--- src/rtl/pipe_hazard_ctrl_pkg.sv ---
// Shared constants for the pipeline hazard unit: bypass select codes and stall-FSM states.
package pipe_hazard_ctrl_pkg;

  localparam logic [1:0] BYP_REGF  = 2'b00;
  localparam logic [1:0] BYP_MEMWB = 2'b01;
  localparam logic [1:0] BYP_EXMEM = 2'b10;

  localparam int CNT_W = 4;

  typedef enum logic [1:0] {
    HZ_RUN    = 2'b00,
    HZ_LSTALL = 2'b01,
    HZ_MULTI  = 2'b10
  } hz_state_t;

endpackage

--- src/rtl/pipe_hazard_ctrl_fwd_sel.sv ---
// One source register against the EX, MEM and WB destinations: bypass select
// (youngest producer wins) plus a flag for any pending write to that source.
module pipe_hazard_ctrl_fwd_sel
  import pipe_hazard_ctrl_pkg::*;
#(
  parameter int REG_AW = 5
) (
  input  logic [REG_AW-1:0] src,
  input  logic              use_src,
  input  logic [REG_AW-1:0] ex_rd,
  input  logic              ex_we,
  input  logic [REG_AW-1:0] mem_rd,
  input  logic              mem_we,
  input  logic [REG_AW-1:0] wb_rd,
  input  logic              wb_we,
  output logic [1:0]        sel,
  output logic              raw
);

  logic live;
  logic ex_hit;
  logic mem_hit;
  logic wb_hit;

  // r0 is hard-wired to zero, so it never depends on an in-flight producer.
  assign live    = use_src && (src != '0);
  assign ex_hit  = live && ex_we  && (ex_rd  == src);
  assign mem_hit = live && mem_we && (mem_rd == src);
  assign wb_hit  = live && wb_we  && (wb_rd  == src);

  // NOTE: every output of a combinational block gets a default first, so no path leaves it unassigned and infers a latch.
  always_comb begin
    sel = BYP_REGF;
    if (mem_hit)     sel = BYP_EXMEM;
    else if (wb_hit) sel = BYP_MEMWB;
  end

  assign raw = ex_hit | mem_hit | wb_hit;

endmodule

--- src/rtl/pipe_hazard_ctrl.sv ---
// Hazard unit for the 5-stage pipeline: operand bypass, load-use stalls,
// multi-cycle EX hold and taken-branch flush, sequenced by a small stall FSM.
module pipe_hazard_ctrl
  import pipe_hazard_ctrl_pkg::*;
#(
  parameter int REG_AW    = 5,
  parameter int LOAD_LAT  = 1,
  parameter int MUL_LAT   = 4,
  parameter int BYPASS_EN = 1
) (
  input  logic              clock,
  input  logic              reset,
  input  logic [REG_AW-1:0] ifid_rs,
  input  logic [REG_AW-1:0] ifid_rt,
  input  logic              ifid_use_rs,
  input  logic              ifid_use_rt,
  input  logic [REG_AW-1:0] idex_rs,
  input  logic [REG_AW-1:0] idex_rt,
  input  logic [REG_AW-1:0] idex_rd,
  input  logic              idex_regwrite,
  input  logic              idex_memread,
  input  logic              idex_multi,
  input  logic [REG_AW-1:0] exmem_rd,
  input  logic [REG_AW-1:0] memwb_rd,
  input  logic              exmem_regwrite,
  input  logic              memwb_regwrite,
  input  logic              branch_taken,
  output logic              pc_write,
  output logic              ifid_write,
  output logic              ifid_flush,
  output logic              idex_bubble,
  output logic              ex_hold,
  output logic [1:0]        bypassA,
  output logic [1:0]        bypassB
);

  localparam logic [CNT_W-1:0] LOAD_CNT = CNT_W'(LOAD_LAT - 2);
  localparam logic [CNT_W-1:0] MUL_CNT  = CNT_W'(MUL_LAT - 2);

  hz_state_t        state;
  logic [CNT_W-1:0] cnt;

  logic [1:0] sel_a, sel_b, sel_irs, sel_irt;
  logic       raw_a, raw_b, raw_irs, raw_irt;
  logic       load_use;
  logic       raw_stall;
  logic       unused_sigs;

  // EX-side operands only need the MEM/WB select; the EX slot is disabled.
  pipe_hazard_ctrl_fwd_sel #(.REG_AW(REG_AW)) u_fwd_a (
    .src(idex_rs), .use_src(1'b1), .ex_rd('0), .ex_we(1'b0),
    .mem_rd(exmem_rd), .mem_we(exmem_regwrite), .wb_rd(memwb_rd), .wb_we(memwb_regwrite),
    .sel(sel_a), .raw(raw_a)
  );

  pipe_hazard_ctrl_fwd_sel #(.REG_AW(REG_AW)) u_fwd_b (
    .src(idex_rt), .use_src(1'b1), .ex_rd('0), .ex_we(1'b0),
    .mem_rd(exmem_rd), .mem_we(exmem_regwrite), .wb_rd(memwb_rd), .wb_we(memwb_regwrite),
    .sel(sel_b), .raw(raw_b)
  );

  // ID-side sources check every producer still in flight, for the no-bypass stall.
  pipe_hazard_ctrl_fwd_sel #(.REG_AW(REG_AW)) u_raw_rs (
    .src(ifid_rs), .use_src(ifid_use_rs), .ex_rd(idex_rd), .ex_we(idex_regwrite),
    .mem_rd(exmem_rd), .mem_we(exmem_regwrite), .wb_rd(memwb_rd), .wb_we(memwb_regwrite),
    .sel(sel_irs), .raw(raw_irs)
  );

  pipe_hazard_ctrl_fwd_sel #(.REG_AW(REG_AW)) u_raw_rt (
    .src(ifid_rt), .use_src(ifid_use_rt), .ex_rd(idex_rd), .ex_we(idex_regwrite),
    .mem_rd(exmem_rd), .mem_we(exmem_regwrite), .wb_rd(memwb_rd), .wb_we(memwb_regwrite),
    .sel(sel_irt), .raw(raw_irt)
  );

  assign unused_sigs = ^{raw_a, raw_b, sel_irs, sel_irt};

  assign load_use  = idex_memread && (idex_rd != '0) &&
                     ((ifid_use_rs && (ifid_rs == idex_rd)) ||
                      (ifid_use_rt && (ifid_rt == idex_rd)));
  assign raw_stall = (BYPASS_EN == 0) && (raw_irs || raw_irt);

  // NOTE: sequential state is written only with non-blocking assignments so every flop samples pre-edge values.
  always_ff @(posedge clock) begin
    if (!reset) begin
      state <= HZ_RUN;
      cnt   <= '0;
    end else begin
      unique case (state)
        HZ_RUN: begin
          if (!branch_taken) begin
            if (idex_multi) begin
              if (MUL_LAT > 2) begin
                state <= HZ_MULTI;
                cnt   <= MUL_CNT;
              end
            end else if (load_use && (LOAD_LAT > 1)) begin
              state <= HZ_LSTALL;
              cnt   <= LOAD_CNT;
            end
          end
        end
        HZ_LSTALL: begin
          if (cnt == '0) state <= HZ_RUN;
          else           cnt   <= cnt - 4'd1;
        end
        // The RUN cycle that saw idex_multi already held once, so leave on cnt==1.
        HZ_MULTI: begin
          if (cnt <= 4'd1) begin
            state <= HZ_RUN;
            cnt   <= '0;
          end else begin
            cnt <= cnt - 4'd1;
          end
        end
        default: state <= HZ_RUN;
      endcase
    end
  end

  always_comb begin
    pc_write    = 1'b0;
    ifid_write  = 1'b0;
    ifid_flush  = 1'b0;
    idex_bubble = 1'b0;
    ex_hold     = 1'b0;
    bypassA     = (BYPASS_EN != 0) ? sel_a : BYP_REGF;
    bypassB     = (BYPASS_EN != 0) ? sel_b : BYP_REGF;
    if (!reset) begin
      idex_bubble = 1'b1;
      bypassA     = BYP_REGF;
      bypassB     = BYP_REGF;
    end else begin
      unique case (state)
        HZ_RUN: begin
          if (branch_taken) begin
            ifid_flush  = 1'b1;
            idex_bubble = 1'b1;
            pc_write    = 1'b1;
            ifid_write  = 1'b1;
          end else if (idex_multi) begin
            ex_hold = 1'b1;
          end else if (load_use || raw_stall) begin
            idex_bubble = 1'b1;
          end else begin
            pc_write   = 1'b1;
            ifid_write = 1'b1;
          end
        end
        HZ_LSTALL: idex_bubble = 1'b1;
        HZ_MULTI:  ex_hold     = 1'b1;
        default:   idex_bubble = 1'b1;
      endcase
    end
  end

endmodule

--- config.mk ---
export PLATFORM = ihp-sg13g2
export DESIGN_NAME = pipe_hazard_ctrl
export DESIGN_NICKNAME = d
export VERILOG_FILES = /design/src/rtl/pipe_hazard_ctrl_pkg.sv /design/src/rtl/pipe_hazard_ctrl_fwd_sel.sv /design/src/rtl/pipe_hazard_ctrl.sv
export SDC_FILE = /design/constraint.sdc
export NUM_CORES = 1
export LEC_CHECK = 0
export BUFFER_PORTS_ARGS = -buffer_cell sg13g2_buf_4
export CAP_MARGIN = 20
export CORE_AREA = 30 30 93 96
export CTS_CLUSTER_SIZE = 4
export DETAILED_ROUTE_END_ITERATION = 10
export DIE_AREA = 0 0 123 126
export GPL_ROUTABILITY_DRIVEN = 0
export PLACE_DENSITY = 0.71
export SLEW_MARGIN = 10
export SYNTH_ARGS = -nofsm -noshare
export SYNTH_HDL_FRONTEND = slang
export SYNTH_HIERARCHICAL = 1
export SYNTH_SLANG_ARGS = --single-unit
--- constraint.sdc ---
create_clock -name clock -period 0.85 [get_ports clock]
set_input_delay 0 -clock clock [delete_from_list [all_inputs] [get_ports clock]]
set_output_delay 0 -clock clock [all_outputs]
set_load 0.01 [all_outputs]
; ---- Word-level counts from Yosys, hierarchy flattened
; Cells that the tools add are included.
[totals]
ff_bits = 6
wordCells = 71
in_bits = 45
out_inout_bits = 9
[op_classes]
n_reduce_logical = 21
n_addsub = 1
order_cmp = 1
n_mux = 33
eq_ne = 13
[ops]
columns = op, n
row1 = $eq 5x5->1, 6
row2 = $mux 1, 17
row3 = $mux 2, 8
row4 = $mux 4, 4
row5 = $reduce_bool 5->1, 3
row6 = $logic_and 1x1->1, 12
row7 = $pmux 4 s3, 1
row8 = $ne 2x2->1 const B, 5
row9 = $reduce_and 4->1, 2
row10 = $pmux 2 s3, 1
row11 = $le 4x1->1 const B, 1
row12 = $logic_not 4->1, 1
row13 = $pmux 1 s2, 2
row14 = $sub 4x1->4 const B, 1
row15 = $reduce_bool 3->1, 1
row16 = $eq 2x1->1 const B, 1
row17 = $eq 2x2->1 const B, 1
row18 = $logic_not 2->1, 1
row19 = $logic_or 1x1->1, 1

; ---- Longest topological paths before layout
; Gate-level depths: netlist of run 1.
[logic_depth]
depth_word = 9
mapped_depth = 6
mapped_depth_nobuf = 5

; ---- Cells and area by module
; The synthesis of run 1 kept the hierarchy.
[modules_own_cells]
columns = mod, seq_area_each_um2, n_inst, cells_per_inst, area_each_um2
row1 = pipe_hazard_ctrl, 244.9, 1, 62, 831.0
row2 = pipe_hazard_ctrl_fwd_sel, 0.0, 2, 29, 379.2

; ---- Worst setup path before layout of run 1
; No wires, ideal clock.
[synth_timing]
path_kind = reg2reg
startpoint = register cnt[2]
endpoint = register cnt[2]
path_stages_with_launch = 6
path_slack_ns = 0.090
setup_time_ns = 0.121
t_required_ns = 0.729
n_path_buf = 0
synth_period_minus_slack_ns = 0.760
arrival_ns = 0.639
cell_sequence = dfrbpq_1 or2_1 o21ai_1 o21ai_1 a21oi_1 nor2_1
[synth_between]
elab_chain_len = 3
elab_cells_between_ends = 8
classes_between = add/sub: 1 / order compare: 1 / eq/ne: 1 / mux: 3 / reduce/logical: 2
[synth_rtl]
columns = item, line_no
row1 = "start, declared", pipe_hazard_ctrl.sv:41  ; logic [CNT_W-1:0] cnt;
row2 = "start signal, assigned", pipe_hazard_ctrl.sv:104  ; else cnt <= cnt - 4'd1;
row3 = "start signal, assigned", pipe_hazard_ctrl.sv:112  ; cnt <= cnt - 4'd1;
row4 = $sub 4x1->4 (tied with other cells), "pipe_hazard_ctrl.sv:104, pipe_hazard_ctrl.sv:112"
row5 = $mux 4 (tied with other cells), pipe_hazard_ctrl.sv:108  ; if (cnt <= 4'd1) begin
row6 = $pmux 4 s3 or $reduce_and 4->1 (tied branches), -
; Parallel ways exist; a longest one is shown, timed or not. The select of a mux whose other input is x is not followed.
; A chain may end at the register's enable or synchronous reset.

; ---- Worst setup path in the final report of run 1
; Ends and elaborated chain as after synthesis.

==> results of run 1 <==
[final timing paths]
kind / from / endpoint / depth (start not counted)
worst min-delay path: reset / cnt[3] / 3
worst max-delay path: cnt[2] / cnt[2] / 6
worst max register to register: cnt[2] / cnt[2] / 6
worst min register to register: cnt[3] / cnt[3] / 3
[routing by layer]
layer	vias up	part of all wire, %
Metal5	-	0
Metal1	477	-
Metal2	359	61
Metal3	17	38
Metal4	0	1.4
[power by group through the flow]
| stage | registers, mW | logic (mW) | clock network [mW] |
|---|---|---|---|
| 5_1_grt | 0.333 | 0.354 | 0.146 |
| 2_1_floorplan | 0.333 | 0.135 | 0 |
| 3_3_place_gp | 0.335 | 0.306 | 0 |
| 4_1_cts | 0.332 | 0.318 | 0.134 |
| 6_report | 0.333 | 0.332 | 0.130 |
| 3_5_place_dp | 0.336 | 0.313 | 0 |
[critical path, delay by kind of cell (launching register included)]
| kind | cells | cell delay (ns) |
|---|---|---|
| AO/OA/AOI/OAI | 2 | 0.24 |
| buffers and inverters | 1 | 0.12 |
| flip-flops | 1 | 0.17 |
| AND/OR/NAND/NOR | 3 | 0.19 |
[metrics by stage]
stage | TNS [ns] | cell area, µm²
6_report | 0 | 2310
5_1_grt | -0.0775 | 2310
4_1_cts | 0 | 2220
3_5_place_dp | 0 | 2160
3_3_place_gp | 0 | 2160
2_1_floorplan | 0 | 1400
[registers in the layout (all words and copies together) (netlist names)]
signal	cells
cnt	4
state	1
[final cells by class]
class	count	share of cell area [%]
multi-input combinational	89	47.7
inverter	2	0.472
clock buffer	3	1.18
clock inverter	1	0.236
timing repair buffer	60	37.5
tie	7	2.20
sequential	5	10.7
[layout by cell type, fill, tap and decap left out, types with 3 or more instances in the layout]
| master | instances |
|---|---|
| buf_4 | 49 |
| xor2_1 | 24 |
| nor4_2 | 9 |
| and2_1 | 8 |
| o21ai_1 | 8 |
| nor2_1 | 7 |
| tiehi | 7 |
| xnor2_1 | 6 |
| buf_1 | 6 |
| a21oi_1 | 5 |
| buf_2 | 5 |
| or2_1 | 4 |
| dfrbpq_1 | 4 |
| inv_1 | 3 |
| nor2b_1 | 3 |
| or4_1 | 3 |
[repair_timing]
action,in CTS,in global routing
setup buffers,2,2
resized for setup,2,8
gates cloned,0,0
pin swaps,2,5
hold endpoints to repair,0,0
setup endpoints to repair,4,5
==> flow_summary.yaml, run 1 <==
run_status:
  outcome: "complete, no violations"
final_layout:
  multi_input_area_um2: 1100
  fin_util_pct: 57.5
  fillers: 220
  area_delta_synth_final_pct: 69.9
  drive_gt1_share_pct: 40.7
  diodes: 0
  nets: 213
  final_cells: 167
  seq_area_um2: 247
power:
  p_clk_share_pct: 16.3
  seqPwrFrac_pct: 41.9
  pwr_density_cell_nw_per_um2: 345
  swShare_pct: 24.4
  power_frac_comb_pct: 41.7
  finalPower_uw: 795
  power.leakage_nw: 126
  internal_power_uw: 601
  net-switching-power_uw: 194
  worst_ir_drop_vdd_uv: 1170
clock_network:
  cts_buffer_depth: 2
  tritoncts: "done"
  htreeDepth: 1
  cts_root_buf: "buf_2"
  cts_hold_buf: 0
  clk_latency_ns: 0.14
  clkSinkCount: 5
  cts.clk_slew.worst_paths_ns: 0.03
  cts_buffers: 3
grt:
  antenna_found_initial: 0
  grt_pass1_wl_um: 6570
  metal4_usage_pct: 0
  grt_pass1_vias: 898
  grtUsagemetal2_pct: 11.2
  grt_max_degree: 8
  grt-ovfl-total: 0
  grt_usage_pct: 4.06
  metal3_usage_pct: 5.76
  busiest_layer: "Metal2"
timing:
  tightest_slew_ns: 0.214
  fanout_violations: 0
  slew_viol_final: 0
  timing.hold.ws_ns: 0.0477
  fmax_ghz: 1.19
  hold_viol: 0
  min_period_ns: 0.843
  fin_crit_sh_pct: 99.2
  fin_worst_skew_ns: 0.00343
  max_slew_margin_pct: 91.5
  setup_viol: 0
  rsz0062_at_grt: "yes"
  setup_ws_ns: 0.00699
placement:
  dp_cells: 159
  io_buffers: 52
  hpwlAfterDp_um: 4230
  dpl_worst_slack_ns: 0.00482
worst_setup_path:
  reg2reg_slack_ns: 0.007
  worst_setup_path_end_kind: "register"
  path_class: "reg -> reg"
  crit_arrival_ns: 0.87
  cp.required_ns: 0.87
  path_max_fanout: 3
  critPathSlowestCell: "dfrbpq_1"
  cp-start-kind: "register"
  crit_chain: "or2_1 > o21ai_1 > buf_1 > nor4_2 > a21oi_1 > nor2_1"
  cpPeakStageDelay_ns: 0.17
run:
  cap_violations: 0
detailed_routing:
  wl_metal4_um: 64
  firstDrtPassIters: 4
  wirelength_metal2_um: 2880
  wl_um: 4730
  route.detailed.drc: 0
  dr.first_iter.drc_count: 28
  avgRoutedWirePerCell_um: 28.3
  route.metal3.wl_um: 1780
  num_vias: 853
  ant_nets: 0
  vias_per_cell: 5.11
yosys:
  syn_avg_cell_area_um2: 13.4
  ys_warn_count: 5
  syn-instance-count: 101
  syn-cell-area_um2: 1360
floorplan:
  die_width_um: 123
  initial_core_util_pct: 33.8
  design.die.area_um2: 15500
  core_um2: 4010
  chipHeight_um: 126
  num_rows: 17
  nWellTaps: 0
  boundaryPins: 54
min_path:
  hold_path.class: "in -> reg"
Note: power is estimated with default switching activity, not from simulation.
==> run 2, diff against run 1 <==
--- a/config.mk
+++ b/config.mk
@@ -8,8 +8,8 @@
 export BUFFER_PORTS_ARGS = -buffer_cell sg13g2_buf_4
 export CAP_MARGIN = 20
-export CORE_AREA = 30 30 93 96
+export CORE_AREA = 18 18 81 84
 export CTS_CLUSTER_SIZE = 4
 export DETAILED_ROUTE_END_ITERATION = 10
-export DIE_AREA = 0 0 123 126
+export DIE_AREA = 0 0 99 102
 export GPL_ROUTABILITY_DRIVEN = 0
 export PLACE_DENSITY = 0.71
==> constraint.sdc (replaced) <==
create_clock -name clock -period 0.85 [get_ports clock]
set_input_delay 0 -clock clock [delete_from_list [all_inputs] [get_ports clock]]
set_output_delay 0 -clock clock [all_outputs]
set_load 0.1 [all_outputs]
==> flow_summary.yaml, run 2 (synthesized netlist as in run 1, its figures left out) <==
timing:
  hold_viol: 0
  setup_viol: 3
  fin_worst_skew_ns: 0.000583
  fanout_violations: 0
  max_slew_margin_pct: 91.6
  setup_ws_ns: -0.0246
  timing.hold.ws_ns: 0.0384
  fin_crit_sh_pct: 103
  min_period_ns: 0.875
  slew_viol_final: 0
  rsz0062_at_grt: "yes"
  tightest_slew_ns: 0.211
  fmax_ghz: 1.14
  tns_ns: -0.0513
placement:
  hpwlAfterDp_um: 3580
  io_buffers: 52
  dpl_worst_slack_ns: -0.00499
grt:
  metal3_usage_pct: 8.14
  grtUsagemetal2_pct: 15.3
  metal4_usage_pct: 0
  grt-ovfl-total: 0
  busiest_layer: "Metal2"
  grt_pass1_vias: 897
  grt_max_degree: 8
  grt_pass1_wl_um: 6240
  antenna_found_initial: 0
  grt_usage_pct: 5.67
clock_network:
  cts.clk_slew.worst_paths_ns: 0.04
  cts_buffers: 3
  cts_root_buf: "buf_2"
  tritoncts: "done"
  cts_buffer_depth: 2
  clk_latency_ns: 0.14
  clkSinkCount: 5
  cts_hold_buf: 0
  htreeDepth: 1
worst_setup_path:
  cp_top_family: "simple AND/OR/NAND/NOR gates"
  cp.required_ns: 0.85
  path_max_fanout: 3
  crit_chain: "buf_16 > or4_1 > o21ai_1 > nor3_2 > nor4_2 > buf_8"
  r2r-end: "cnt[2]"
  worst_setup_path_end_kind: "output pin"
  ff2ff_path_depth: 5
  r2r_start: "cnt[3]"
  critPathSlowestCell: "or4_1"
  cp-start-kind: "input port"
  reg2reg_slack_ns: 0.02
  crit_arrival_ns: 0.87
  path_class: "in -> out"
  crit_buf_inv: 2
  cpPeakStageDelay_ns: 0.20
final_layout:
  largest_register_ffs: 4
  area_delta_synth_final_pct: 72.6
  final_cell_mix: "46 x buf_4, 24 x xor2_1, 8 x and2_1, 8 x nor4_2, 8 x o21ai_1"
  largest_registers: "cnt x4, state x1"
  layout.cells.most_common: "buf_4"
  drive_gt1_share_pct: 40.1
  fillers: 216
  nets: 213
  regMostFlops: "cnt"
  diodes: 0
floorplan:
  num_rows: 17
  nWellTaps: 0
  design.die.area_um2: 10100
  initial_core_util_pct: 33.8
  chipHeight_um: 102
  core_um2: 4010
  die_width_um: 99
  boundaryPins: 54
detailed_routing:
  firstDrtPassIters: 4
  dr.first_iter.drc_count: 85
  ant_nets: 0
  vias_per_cell: 5.12
  num_vias: 855
  avgRoutedWirePerCell_um: 24.8
  route.detailed.drc: 0
  wl_um: 4140
power:
  net-switching-power_uw: 252
  power_frac_comb_pct: 46.4
  p_clk_share_pct: 15.2
  swShare_pct: 29.1
  pwr_density_cell_nw_per_um2: 371
  power.leakage_nw: 125
  internal_power_uw: 616
  worst_ir_drop_vdd_uv: 1870
  seqPwrFrac_pct: 38.4
min_path:
  hold_path.class: "in -> reg"
  min_from: "reset"
  hold_depth: 3
  whs_endpoint: "cnt[3]"
run_status:
  outcome: "complete, but fails checks"
  violations: "negative setup slack"
run:
  cap_violations: 0
[run 2: changes by cell type in the layout (fill, tap and decap cells not counted)]
cell and change:
buf_1 +1, nor4_2 -1, buf_4 -3, buf_2 -2, nor4_1 +1, buf_8 +4, nor3_1 -1, nor3_2 +1
[run 2: how the worst max path moves through the flow]
stage,startpoint,to,slack (ns),depth (start not counted)
floorplan,idex_rd[1],pc_write,-0.55,5
global placement,idex_rd[1],idex_bubble,0.005,7
detailed placement,idex_rd[0],idex_bubble,-0.005,7
CTS,idex_rd[1],pc_write,-0.008,6
global route,idex_rd[1],ifid_write,-0.09,7
finish,idex_rd[0],pc_write,-0.02,6
[run 2: worst min-delay path, delay by kind of cell]
family | cells | cell delay (ns)
and+or+nand+nor | 1 | 0.04
AOI/OAI and AO/OA | 1 | 0.03
buffers and inverters | 1 | 0.08
[run 2: area by class of cell]
cell class / count / area, µm² / area share (%)
tie: 7 / 50.8 / 2.17
sequential: 5 / 247 / 10.5
timing repair buffer: 60 / 905 / 38.7
inverter: 2 / 10.9 / 0.465
clock inverter: 1 / 5.44 / 0.232
multi-input combinational: 89 / 1100 / 46.8
clock buffer: 3 / 27.2 / 1.16
[run 2: metrics by stage]
step	total power [mW]	utilization [%]	instances	instance area, µm²
after CTS	0.844	55.2	163	2210
final	0.869	58.4	167	2340
after global placement	0.698	54.1	159	2170
after floorplan	0.531	-	107	1430
after global routing	0.913	58.4	167	2340
after detailed placement	0.705	54.1	159	2170
[run 2: routing by layer]
metal | up-vias | wire, µm
Metal5 | - | 0
Metal4 | 0 | 70
Metal3 | 18 | 1640
Metal2 | 362 | 2440
Metal1 | 475 | -
[run 2: power groups by stage]
stage          Sequential, mW  Clock, mW  Combinational, mW
5_1_grt                 0.334      0.151              0.428
6_report                0.334      0.132              0.403
4_1_cts                 0.333      0.137              0.374
2_1_floorplan           0.333          0              0.198
3_3_place_gp            0.335          0              0.363
3_5_place_dp            0.336          0              0.370
[run 2: repair_timing]
action / 4_1_cts / 5_1_grt
resized for setup: 2 / 10
setup buffers: 0 / 4
endpoints found under the setup margin: 3 / 4
pin swaps: 1 / 12
==> run 3, diff against run 2 <==
- CTS_BUF_LIST: unset -> sg13g2_buf_8
==> flow_summary.yaml, run 3 (synthesized netlist as in run 1, its figures left out) <==
run_status:
  outcome: "complete, but fails checks"
  violations: "negative setup slack"
timing:
  setup_ws_ns: -0.0321
  fmax_ghz: 1.13
  rsz0062_at_grt: "yes"
  min_period_ns: 0.882
  tightest_slew_ns: 0.210
  max_slew_margin_pct: 91.6
  fanout_violations: 0
  fin_crit_sh_pct: 104
  fin_worst_skew_ns: 0.000300
  hold_viol: 0
  slew_viol_final: 0
  setup_viol: 2
floorplan:
  die_width_um: 99
  chipHeight_um: 102
  boundaryPins: 54
  nWellTaps: 0
  initial_core_util_pct: 33.8
  num_rows: 17
  core_um2: 4010
  design.die.area_um2: 10100
power:
  power_frac_comb_pct: 37.3
  worst_ir_drop_vdd_uv: 1950
  pwr_density_cell_nw_per_um2: 453
  power.leakage_nw: 124
  seqPwrFrac_pct: 31.1
  p_clk_share_pct: 31.5
  net-switching-power_uw: 271
  internal_power_uw: 807
  swShare_pct: 25.1
worst_setup_path:
  crit_arrival_ns: 0.88
  r2r-end: "cnt[2]"
  reg2reg_slack_ns: 0.02
  path_max_fanout: 3
  worst_setup_path_end_kind: "output pin"
  r2r_start: "cnt[3]"
  crit_start: "idex_rd[0]"
  ff2ff_path_depth: 5
  cp-start-kind: "input port"
  cp.required_ns: 0.85
  path_class: "in -> out"
grt:
  antenna_found_initial: 0
  grt_pass1_vias: 898
  grt_usage_pct: 5.67
  grt-ovfl-total: 0
  grt_pass1_wl_um: 6250
  grt_max_degree: 8
clock_network:
  cts.clk_slew.worst_paths_ns: 0.02
  tritoncts: "done"
  cts_root_buf: "buf_8"
  cts_buffers: 3
  clk_latency_ns: 0.12
  htreeDepth: 1
  clkSinkCount: 5
  cts_buffer_depth: 2
final_layout:
  area_delta_synth_final_pct: 75.1
  largest_register_ffs: 4
  largest_registers: "cnt x4, state x1"
  diodes: 0
  drive_gt1_share_pct: 40.9
  nets: 210
  layout.cells.most_common: "buf_4"
  fillers: 213
  final_cell_mix: "47 x buf_4, 24 x xor2_1, 8 x and2_1, 8 x nor4_2, 8 x o21ai_1"
  regMostFlops: "cnt"
  final_cells: 164
  fin_util_pct: 59.3
detailed_routing:
  wl_um: 4250
  ant_nets: 0
  dr.first_iter.drc_count: 65
  avgRoutedWirePerCell_um: 25.9
  num_vias: 857
  firstDrtPassIters: 4
  vias_per_cell: 5.23
  route.detailed.drc: 0
min_path:
  hold_depth: 3
  whs_endpoint: "cnt[3]"
  min_from: "reset"
  hold_path.class: "in -> reg"
placement:
  io_buffers: 52
  hpwlAfterDp_um: 3580
  dp_cells: 159
  dpl_worst_slack_ns: -0.00499
run:
  cap_violations: 0
-- run 3: cell types whose count changed in the layout (fill, tap and decap cells not counted) --
cell and delta:
buf_8 +1, buf_2 -3, buf_16 +1, buf_1 -3, buf_4 +1
-- run 3: worst max-delay path: stages --
cell and delay (ns):
buf_16 0.06, or4_1 0.22, o21ai_1 0.16, nor3_2 0.09, nor4_2 0.18, buf_8 0.17
-- run 3: through the flow --
step	TNS, ns	power [mW]	hold WS [ns]	cell area (µm²)
6_report	-0.0639	1.08	0.0638	2380
3_5_place_dp	-0.0115	0.705	0.191	2170
4_1_cts	-0.0161	1.05	0.0658	2260
2_1_floorplan	-1.18	0.531	0.0856	1430
5_1_grt	-0.287	1.12	0.0745	2380
3_3_place_gp	0	0.698	0.187	2170
-- run 3: layer usage --
layer	part of all wire (%)	track usage (%)	vias up	wire, µm
Metal1	-	-	470	-
Metal2	59	15.4	367	2510
Metal3	39	8.06	20	1640
Metal4	2.3	0	0	97
Metal5	0	0	-	0
-- run 3: worst max-delay path by stage --
stage / endpoint
5_1_grt: ifid_write
6_report: pc_write
3_3_place_gp: idex_bubble
3_5_place_dp: idex_bubble
4_1_cts: pc_write
2_1_floorplan: pc_write
-- run 3: layout make-up --
cell class                      instances  area (µm²)  area share (%)
Clock buffer                            3        70.8            2.98
Clock inverter                          1        5.44           0.229
Inverter                                2        10.9           0.458
Multi-Input combinational cell         89        1100            46.1
Sequential cell                         5         247            10.4
Tie cell                                7        50.8            2.14
Timing Repair Buffer                   57         896            37.7
-- run 3: what timing repair did --
item	4_1_cts	5_1_grt
pin swaps	0	13
setup endpoints to repair	3	4
setup buffers	0	1
gates resized for setup	1	10
hold buffers	0	0
-- run 3: power groups by stage --
stage / logic [mW] / registers, mW / clock network [mW]
after global placement: 0.363 / 0.335 / 0
after floorplan: 0.198 / 0.333 / 0
after CTS: 0.374 / 0.334 / 0.345
after global routing: 0.427 / 0.336 / 0.356
final: 0.402 / 0.335 / 0.340
after detailed placement: 0.370 / 0.336 / 0
